==> config.mk <==
export PLATFORM = asap7
export DESIGN_NAME = bus_responder_mem_flat
export DESIGN_NICKNAME = d
export VERILOG_FILES = /design/src/rtl/bus_responder_mem_if.sv /design/src/rtl/bus_responder_mem.sv /design/src/flat_wrapper.sv
export SDC_FILE = /design/constraint.sdc
export NUM_CORES = 2
export LEC_CHECK = 0
export ABC_AREA = 1
export ABC_CLOCK_PERIOD_IN_PS = 370
export BUFFER_PORTS_ARGS = -buffer_cell BUFx2_ASAP7_75t_R
export CAP_MARGIN = 20
export CORE_MARGIN = 1
export CORE_UTILIZATION = 65
export CORNER = BC
export CTS_BUF_LIST = BUFx4_ASAP7_75t_R BUFx8_ASAP7_75t_R BUFx16f_ASAP7_75t_R
export DETAILED_ROUTE_END_ITERATION = 16
export PLACE_DENSITY_LB_ADDON = 0.05
export SETUP_SLACK_MARGIN = 30.0
export SLEW_MARGIN = 25
export SYNTH_ARGS = -nofsm -noshare
export SYNTH_HDL_FRONTEND = slang
export SYNTH_SLANG_ARGS = --single-unit
==> constraint.sdc <==
# times in ps, capacitances in fF
create_clock -name clk -period 370 [get_ports clk]
set_input_delay 37 -clock clk [delete_from_list [all_inputs] [get_ports clk]]
set_output_delay 37 -clock clk [all_outputs]
set_load 10 [all_outputs]
==> src/rtl/bus_responder_mem_if.sv <==
// Five-channel ready/valid bus between an initiator (master) and a responder (slave).
// Latency: none, signal bundle only.
// Backpressure: each channel carries its own valid/ready pair; transfer on valid && ready.
interface bus_responder_mem_if;
    logic [7:0] bus_addr_write_bus_data;
    logic       bus_addr_write_bus_valid;
    logic       bus_addr_write_bus_ready;
    logic [7:0] bus_data_write_bus_data;
    logic       bus_data_write_bus_valid;
    logic       bus_data_write_bus_ready;
    logic [7:0] bus_resp_write_bus_data;
    logic       bus_resp_write_bus_valid;
    logic       bus_resp_write_bus_ready;
    logic [7:0] bus_addr_read_bus_data;
    logic       bus_addr_read_bus_valid;
    logic       bus_addr_read_bus_ready;
    logic [7:0] bus_data_read_bus_data;
    logic       bus_data_read_bus_valid;
    logic       bus_data_read_bus_ready;

    modport master (
        output bus_addr_write_bus_data, bus_addr_write_bus_valid,
        input  bus_addr_write_bus_ready,
        output bus_data_write_bus_data, bus_data_write_bus_valid,
        input  bus_data_write_bus_ready,
        input  bus_resp_write_bus_data, bus_resp_write_bus_valid,
        output bus_resp_write_bus_ready,
        output bus_addr_read_bus_data, bus_addr_read_bus_valid,
        input  bus_addr_read_bus_ready,
        input  bus_data_read_bus_data, bus_data_read_bus_valid,
        output bus_data_read_bus_ready
    );

    modport slave (
        input  bus_addr_write_bus_data, bus_addr_write_bus_valid,
        output bus_addr_write_bus_ready,
        input  bus_data_write_bus_data, bus_data_write_bus_valid,
        output bus_data_write_bus_ready,
        output bus_resp_write_bus_data, bus_resp_write_bus_valid,
        input  bus_resp_write_bus_ready,
        input  bus_addr_read_bus_data, bus_addr_read_bus_valid,
        output bus_addr_read_bus_ready,
        output bus_data_read_bus_data, bus_data_read_bus_valid,
        input  bus_data_read_bus_ready
    );
endinterface

==> src/rtl/bus_responder_mem.sv <==
// Memory-backed bus responder: DEPTH x 8-bit storage behind a 5-channel ready/valid bus.
// Latency: write commits the cycle after both holding registers fill, response visible next cycle; read data 1 cycle after address.
// Backpressure: a stalled write response keeps both write holding registers full (write readies low); read address ready = !rd_valid || read-data ready.
// Optional feature macro BUS_RESPONDER_RANGE_CHECK_EN: out-of-range writes answer 8'h02 without updating memory, out-of-range reads return ERR_DATA.
// Without it DEPTH must be a power of two and addresses wrap on their low log2(DEPTH) bits.
module bus_responder_mem #(
    parameter int unsigned DEPTH    = 256,
    parameter logic [7:0]  ERR_DATA = 8'hFF
) (
    input  logic               clk,
    input  logic               rst,
    bus_responder_mem_if.slave bus
);
    localparam int unsigned AW         = (DEPTH > 1) ? $clog2(DEPTH) : 1;
    localparam logic [7:0]  RESP_OKAY  = 8'h00;
    localparam logic [7:0]  RESP_ERROR = 8'h02;

    logic [7:0]    mem_q [0:DEPTH-1];

    logic [7:0]    aw_q, aw_d;
    logic          aw_full_q, aw_full_d;
    logic [7:0]    w_q, w_d;
    logic          w_full_q, w_full_d;
    logic          resp_vld_q, resp_vld_d;
    logic [7:0]    resp_dat_q, resp_dat_d;
    logic          rd_vld_q, rd_vld_d;
    logic [7:0]    rd_dat_q, rd_dat_d;

    logic          aw_hs, w_hs, resp_hs, ar_hs, rd_hs, commit;
    logic [AW-1:0] wr_idx, rd_idx;
    logic          wr_in_range;
    logic [7:0]    rd_word;
    logic          unused_ok;

    // Readies come from registered state only; the read address side may also look at read-data ready.
    assign bus.bus_addr_write_bus_ready = !aw_full_q;
    assign bus.bus_data_write_bus_ready = !w_full_q;
    assign bus.bus_addr_read_bus_ready  = !rd_vld_q || bus.bus_data_read_bus_ready;
    assign bus.bus_resp_write_bus_valid = resp_vld_q;
    assign bus.bus_resp_write_bus_data  = resp_dat_q;
    assign bus.bus_data_read_bus_valid  = rd_vld_q;
    assign bus.bus_data_read_bus_data   = rd_dat_q;

    assign aw_hs   = bus.bus_addr_write_bus_valid && !aw_full_q;
    assign w_hs    = bus.bus_data_write_bus_valid && !w_full_q;
    assign resp_hs = resp_vld_q && bus.bus_resp_write_bus_ready;
    assign ar_hs   = bus.bus_addr_read_bus_valid && bus.bus_addr_read_bus_ready;
    assign rd_hs   = rd_vld_q && bus.bus_data_read_bus_ready;
    // A write commits only when the response slot is free or being drained this cycle.
    assign commit  = aw_full_q && w_full_q && (!resp_vld_q || bus.bus_resp_write_bus_ready);

    assign wr_idx = (DEPTH > 1) ? aw_q[AW-1:0] : '0;
    assign rd_idx = (DEPTH > 1) ? bus.bus_addr_read_bus_data[AW-1:0] : '0;

`ifdef BUS_RESPONDER_RANGE_CHECK_EN
    assign wr_in_range = ({1'b0, aw_q} < 9'(DEPTH));
    assign rd_word     = ({1'b0, bus.bus_addr_read_bus_data} < 9'(DEPTH)) ? mem_q[rd_idx] : ERR_DATA;
`else
    assign wr_in_range = 1'b1;
    assign rd_word     = mem_q[rd_idx];
`endif

    // Address bits above the index are deliberately ignored in the wrapping build.
    assign unused_ok = ^{aw_q, bus.bus_addr_read_bus_data, ERR_DATA};

    // Next state for write holding registers, write response and read output register.
    always_comb begin
        aw_d       = aw_q;
        aw_full_d  = aw_full_q;
        w_d        = w_q;
        w_full_d   = w_full_q;
        resp_vld_d = resp_vld_q;
        resp_dat_d = resp_dat_q;
        rd_vld_d   = rd_vld_q;
        rd_dat_d   = rd_dat_q;

        if (aw_hs) begin
            aw_d      = bus.bus_addr_write_bus_data;
            aw_full_d = 1'b1;
        end
        if (w_hs) begin
            w_d      = bus.bus_data_write_bus_data;
            w_full_d = 1'b1;
        end

        if (commit) begin
            aw_full_d  = 1'b0;
            w_full_d   = 1'b0;
            resp_vld_d = 1'b1;
            resp_dat_d = wr_in_range ? RESP_OKAY : RESP_ERROR;
        end else if (resp_hs) begin
            resp_vld_d = 1'b0;
        end

        if (ar_hs) begin
            rd_dat_d = rd_word;
            rd_vld_d = 1'b1;
        end else if (rd_hs) begin
            rd_vld_d = 1'b0;
        end
    end

    // Control and output registers; reset drops any captured or pending transaction.
    always_ff @(posedge clk or posedge rst) begin
        if (rst) begin
            aw_q       <= '0;
            aw_full_q  <= 1'b0;
            w_q        <= '0;
            w_full_q   <= 1'b0;
            resp_vld_q <= 1'b0;
            resp_dat_q <= '0;
            rd_vld_q   <= 1'b0;
            rd_dat_q   <= '0;
        end else begin
            aw_q       <= aw_d;
            aw_full_q  <= aw_full_d;
            w_q        <= w_d;
            w_full_q   <= w_full_d;
            resp_vld_q <= resp_vld_d;
            resp_dat_q <= resp_dat_d;
            rd_vld_q   <= rd_vld_d;
            rd_dat_q   <= rd_dat_d;
        end
    end

    // Storage is not reset; a read on the commit edge sees the pre-write value.
    always_ff @(posedge clk) begin
        if (commit && wr_in_range) begin
            mem_q[wr_idx] <= w_q;
        end
    end
endmodule

==> src/flat_wrapper.sv <==
// flat-port wrapper written by rule: the top's interface ports become plain ports
module bus_responder_mem_flat 
#(
    parameter int unsigned DEPTH    = 256,
    parameter logic [7:0]  ERR_DATA = 8'hFF
)
  (clk, rst, bus_bus_addr_write_bus_data, bus_bus_addr_write_bus_valid, bus_bus_addr_write_bus_ready, bus_bus_data_write_bus_data, bus_bus_data_write_bus_valid, bus_bus_data_write_bus_ready, bus_bus_resp_write_bus_data, bus_bus_resp_write_bus_valid, bus_bus_resp_write_bus_ready, bus_bus_addr_read_bus_data, bus_bus_addr_read_bus_valid, bus_bus_addr_read_bus_ready, bus_bus_data_read_bus_data, bus_bus_data_read_bus_valid, bus_bus_data_read_bus_ready);
  bus_responder_mem_if bus_i ();
  input  logic clk;
  input  logic rst;
  input wire logic [$bits(bus_i.bus_addr_write_bus_data)-1:0] bus_bus_addr_write_bus_data;
  input wire logic [$bits(bus_i.bus_addr_write_bus_valid)-1:0] bus_bus_addr_write_bus_valid;
  output wire logic [$bits(bus_i.bus_addr_write_bus_ready)-1:0] bus_bus_addr_write_bus_ready;
  input wire logic [$bits(bus_i.bus_data_write_bus_data)-1:0] bus_bus_data_write_bus_data;
  input wire logic [$bits(bus_i.bus_data_write_bus_valid)-1:0] bus_bus_data_write_bus_valid;
  output wire logic [$bits(bus_i.bus_data_write_bus_ready)-1:0] bus_bus_data_write_bus_ready;
  output wire logic [$bits(bus_i.bus_resp_write_bus_data)-1:0] bus_bus_resp_write_bus_data;
  output wire logic [$bits(bus_i.bus_resp_write_bus_valid)-1:0] bus_bus_resp_write_bus_valid;
  input wire logic [$bits(bus_i.bus_resp_write_bus_ready)-1:0] bus_bus_resp_write_bus_ready;
  input wire logic [$bits(bus_i.bus_addr_read_bus_data)-1:0] bus_bus_addr_read_bus_data;
  input wire logic [$bits(bus_i.bus_addr_read_bus_valid)-1:0] bus_bus_addr_read_bus_valid;
  output wire logic [$bits(bus_i.bus_addr_read_bus_ready)-1:0] bus_bus_addr_read_bus_ready;
  output wire logic [$bits(bus_i.bus_data_read_bus_data)-1:0] bus_bus_data_read_bus_data;
  output wire logic [$bits(bus_i.bus_data_read_bus_valid)-1:0] bus_bus_data_read_bus_valid;
  input wire logic [$bits(bus_i.bus_data_read_bus_ready)-1:0] bus_bus_data_read_bus_ready;
  assign bus_i.bus_addr_write_bus_data = bus_bus_addr_write_bus_data;
  assign bus_i.bus_addr_write_bus_valid = bus_bus_addr_write_bus_valid;
  assign bus_bus_addr_write_bus_ready = bus_i.bus_addr_write_bus_ready;
  assign bus_i.bus_data_write_bus_data = bus_bus_data_write_bus_data;
  assign bus_i.bus_data_write_bus_valid = bus_bus_data_write_bus_valid;
  assign bus_bus_data_write_bus_ready = bus_i.bus_data_write_bus_ready;
  assign bus_bus_resp_write_bus_data = bus_i.bus_resp_write_bus_data;
  assign bus_bus_resp_write_bus_valid = bus_i.bus_resp_write_bus_valid;
  assign bus_i.bus_resp_write_bus_ready = bus_bus_resp_write_bus_ready;
  assign bus_i.bus_addr_read_bus_data = bus_bus_addr_read_bus_data;
  assign bus_i.bus_addr_read_bus_valid = bus_bus_addr_read_bus_valid;
  assign bus_bus_addr_read_bus_ready = bus_i.bus_addr_read_bus_ready;
  assign bus_bus_data_read_bus_data = bus_i.bus_data_read_bus_data;
  assign bus_bus_data_read_bus_valid = bus_i.bus_data_read_bus_valid;
  assign bus_i.bus_data_read_bus_ready = bus_bus_data_read_bus_ready;
  bus_responder_mem #(.DEPTH(DEPTH), .ERR_DATA(ERR_DATA)) u_core (.clk(clk), .rst(rst), .bus(bus_i));
endmodule
==> impl_results.md <==
- Post-synth top area share: 40.97%
- Area of the core region: 0.002235 mm^2
- Endpoint required time on the critical path: 441 ps
- Routability Congestion: 0.5850
- Path depth of the worst reg2reg path: 10
- Compound-cell area share of the yosys netlist: 31.38%
- Overall via count from detail_route: 97.11k
- Endpoint arrival time on the critical path: 394 ps
- Finished Cell Area: 0.001483 mm^2
- Count of input and output buffers: 43
- Top fanout value on the critical path: 19
- Start-to-end type of the worst setup path: flop to flop
- Number of global-route vias before repair: 85.11k
- Hold worst-path end: u_core.bus.bus_data_read_bus_valid$_DFFE_PP0P_
- Buffers plus inverters on the worst setup path: 5
- Instance area after placement: 0.001427 mm^2
- Cell type of the slowest stage on the worst timing path: DFFASRHQNx1_ASAP7_75t_R
- TritonCTS clock tree: done
- Leading post-synthesis cells by cell area: DFFHQNx1_ASAP7_75t_R, AO21x1_ASAP7_75t_R, NOR2x1_ASAP7_75t_R
- Kind of end point of the critical path: flop
- Post-CTS setup repair buffer count: 0
- Layout cell share with drive strength beyond 1: 16.97%
- CP cell instances: INVx1 > AND3x2 > INVx4 > OR5x1 > BUFx6f > BUFx3 > NOR2x1 > BUFx3 > NOR2x1 > AO21x1
- Sequential share of the synthesized area: 41.70%
- Area Growth Syn to Fin: 1.727%
- Share of the clock period used by the worst path: 87.54%
- Warnings from Yosys: 1
- Critical R2R Launch: u_core.w_full_q$_DFFE_PP0P_
- Wire per inst: 2.951 um
- Setup repair after global routing missed its margin: no
- Setup-violating endpoint count in the final report: 0
- Number of hold violations in the final report: 0
- Status: finished clean
- Routed length on M3: 16130 um
- Class of the tightest hold or removal check: primary input to flop
- Arithmetic-cell share of the synthesized area counting full adders, half adders and majority gates: 0%
- Avg Cell Area, Syn: 0.1299 um^2
- Insertion delay to the later sink of the worst-skew pair: 86 ps
- Y dimension of the die: 49.35 um
- Normalized max-slew margin: 22.75%
- Actual transition at the worst max-transition pin: 247.2 ps
- GR Util All Layers: 16.10%
- VDD IR-drop max: 9507 uV
- Peak per-stage delay on the critical path: 48 ps
- Leading cell types in the layout, fill and taps excluded: AO21x1_ASAP7_75t_R, NOR2x1_ASAP7_75t_R, DFFHQNx1_ASAP7_75t_R
- Number of remaining DRC errors: 0
- Final routed wirelength across all metal layers: 33600 um
- Leakage power of the design: 890.2 nW
- ANT nets after route: 0
- Boundary Pins: 52
- DIE AREA: 0.002436 mm^2
- Final net count: 10.89k
- Post-synthesis instance area: 0.001458 mm^2
- Number of standard-cell rows in the floorplan: 175
- Leading cell type in the layout, fill and taps excluded: AO21x1_ASAP7_75t_R
- Worst setup slack for register-to-register paths: 46 ps
- Synthesis-stage register bit count: 2076
- Maximum buffer depth of the clock tree: 3
- WL M4: 4281 um
- Wl on M2: 12700 um
- Simple-gate portion of the synthesized area: 20.03%
- Number of clock sinks: 2076
- Startpoint of the lowest-slack hold path: bus_bus_data_read_bus_ready
- Kind of cell adding the most delay to the critical path: buffers and inverters
- First-pass DRT Iterations: 4
- First-iteration detailed-routing DRC count: 1846
- First-pass GRT wire length: 49850 um
- Dominant combinational cell family by area after synthesis: compound AO/OA/AOI/OAI gates
- Cell variety after synth: 34
- Destination of the worst register-to-register timing path: u_core.mem_q[31][5]$_DFFE_PP_
- Overall power: 32.45 mW
- Final cell utilization of the core: 66.34%
- Most area-hungry cell type in the Yosys netlist: DFFHQNx1_ASAP7_75t_R
- Number of instances in the synthesized netlist: 11.22k
- Clock slew at the register clock pins of the worst setup and hold paths: 14 ps
- Antenna diode count: 0
- Final number of max-transition violations: 0
- Largest net degree at the start of global routing: 88
- Achievable Freq: 3087 MHz
- DIE WIDTH: 49.35 um
- Power per standard cell area: 21890 mW/mm^2
- Number of CTS-inserted buffers: 105
- Final clock skew: 15.84 ps
- Cell depth of the worst hold path: 7
- Setup tns final: 0 ps
- CTS root buf: BUFx16f_ASAP7_75t_R
- CP Launch Type: flop
- HPWL after DPL: 21320 um
- Fraction of synthesized cell area in xor and xnor cells: 0%
- Max Cap Viol: 0
- GR Overflow Total: 0
- CTS H-tree depth: 3
- Instance count on the critical path: 10
- Routed vias/inst: 8.529
- Initial core utilization: 65.21%
- Min Tclk post-route: 323.9 ps
[layer usage]
layer,global-route usage [%],vias up,share of wire (%)
M7,0,-,0.027
M6,0,5,0.0089
M5,1.832,11,1.4
M4,3.764,349,13
M3,32.63,6042,48
M2,40.38,54130,38
M1,-,36570,-
[how the worst max path moves through the flow]
stage,slack [ps],startpoint,endpoint
2_1_floorplan,91,u_core.aw_full_q$_DFFE_PP0P_,u_core.mem_q[133][5]$_DFFE_PP_
6_report,46,u_core.w_full_q$_DFFE_PP0P_,u_core.mem_q[31][5]$_DFFE_PP_
4_1_cts,58,u_core.aw_q[3]$_DFFE_PP0P_,u_core.mem_q[34][5]$_DFFE_PP_
3_3_place_gp,46,bus_bus_addr_read_bus_data[0],u_core.bus.bus_data_read_bus_data[6]$_DFFE_PP0P_
3_5_place_dp,48,bus_bus_addr_read_bus_data[0],u_core.bus.bus_data_read_bus_data[0]$_DFFE_PP0P_
5_1_grt,41,u_core.aw_q[3]$_DFFE_PP0P_,u_core.mem_q[34][5]$_DFFE_PP_
[cell usage after synthesis]
cell / count
AO21x1_ASAP7_75t_R: 2671
NOR2x1_ASAP7_75t_R: 2577
DFFHQNx1_ASAP7_75t_R: 2048
OAI21x1_ASAP7_75t_R: 877
BUFx2_ASAP7_75t_R: 686
OA21x2_ASAP7_75t_R: 573
AOI21x1_ASAP7_75t_R: 319
INVx1_ASAP7_75t_R: 294
NOR2x2_ASAP7_75t_R: 202
BUFx3_ASAP7_75t_R: 171
AO21x2_ASAP7_75t_R: 140
OR2x2_ASAP7_75t_R: 134
BUFx6f_ASAP7_75t_R: 104
AND2x2_ASAP7_75t_R: 81
AND3x1_ASAP7_75t_R: 66
NAND2x1_ASAP7_75t_R: 64
OAI22x1_ASAP7_75t_R: 36
DFFASRHQNx1_ASAP7_75t_R: 28
AOI211x1_ASAP7_75t_R: 27
BUFx5_ASAP7_75t_R: 24
NOR3x1_ASAP7_75t_R: 16
OR4x1_ASAP7_75t_R: 16
OR5x1_ASAP7_75t_R: 16
BUFx4_ASAP7_75t_R: 15
BUFx12f_ASAP7_75t_R: 8
AOI22x1_ASAP7_75t_R: 6
BUFx4f_ASAP7_75t_R: 6
AO22x1_ASAP7_75t_R: 5
NAND3x1_ASAP7_75t_R: 4
INVx2_ASAP7_75t_R: 2
AND3x2_ASAP7_75t_R: 1
INVx4_ASAP7_75t_R: 1
TIEHIx1_ASAP7_75t_R: 1
TIELOx1_ASAP7_75t_R: 1
[worst reg2reg max path: cells and delay by family, from the launching register on]
kind | cells | stage delay [ps]
AOI/OAI and AO/OA | 1 | 17
DFF | 1 | 48
buffers and inverters | 5 | 144
and+or+nand+nor | 4 | 102
[area by class of cell]
type | count | area, um^2
Timing Repair Buffer | 513 | 50.43
Tie cell | 36 | 1.575
Sequential cell | 2076 | 607.8
Clock buffer | 163 | 44.63
Tap cell | 438 | 12.77
Multi-Input combinational cell | 7831 | 749.4
Fill cell | 11420 | 752.4
Clock inverter | 32 | 2.595
Inverter | 297 | 13.52
[flip-flops by register name (all words and copies together) (netlist names)]
name,cells
u_core.aw_q,8
u_core.aw_full_q,1
u_core.bus.bus_data_read_bus_data,8
u_core.w_full_q,1
u_core.mem_q,2048
u_core.w_q,8
u_core.bus.bus_data_read_bus_valid,1
u_core.bus.bus_resp_write_bus_valid,1
[timing repair]
item,CTS,global route
hold buffers,104,0
resized for setup,0,0
hold endpoints to repair,50,0
[logic make-up after synthesis]
| logic type | count (synthesis) |
|---|---|
| flip-flops | 2076 |
| AND/OR/NAND/NOR | 3177 |
| other | 2 |
| buffers and inverters | 1311 |
| AO/OA/AOI/OAI | 4654 |
[where the power goes]
group	total (mW)	internal [mW]	switching [mW]	leakage, nW
sequential	16.0	13.9	2.14	262
combinational	9.95	4.84	5.11	582
clock	6.51	3.42	3.09	46.1
total	32.4	22.1	10.3	890
[stage by stage]
step / hold slack, ps / cells / setup slack, ps
after global routing: 11.02 / 11390 / 41.21
after global placement: 47.18 / 11090 / 46.39
after floorplan: 39.92 / 11250 / 90.95
final: 18.67 / 11390 / 46.10
after CTS: 0.1194 / 11380 / 57.59
after detailed placement: 47.42 / 11090 / 48.24
No activity file was read; power rests on OpenSTA's default activity.
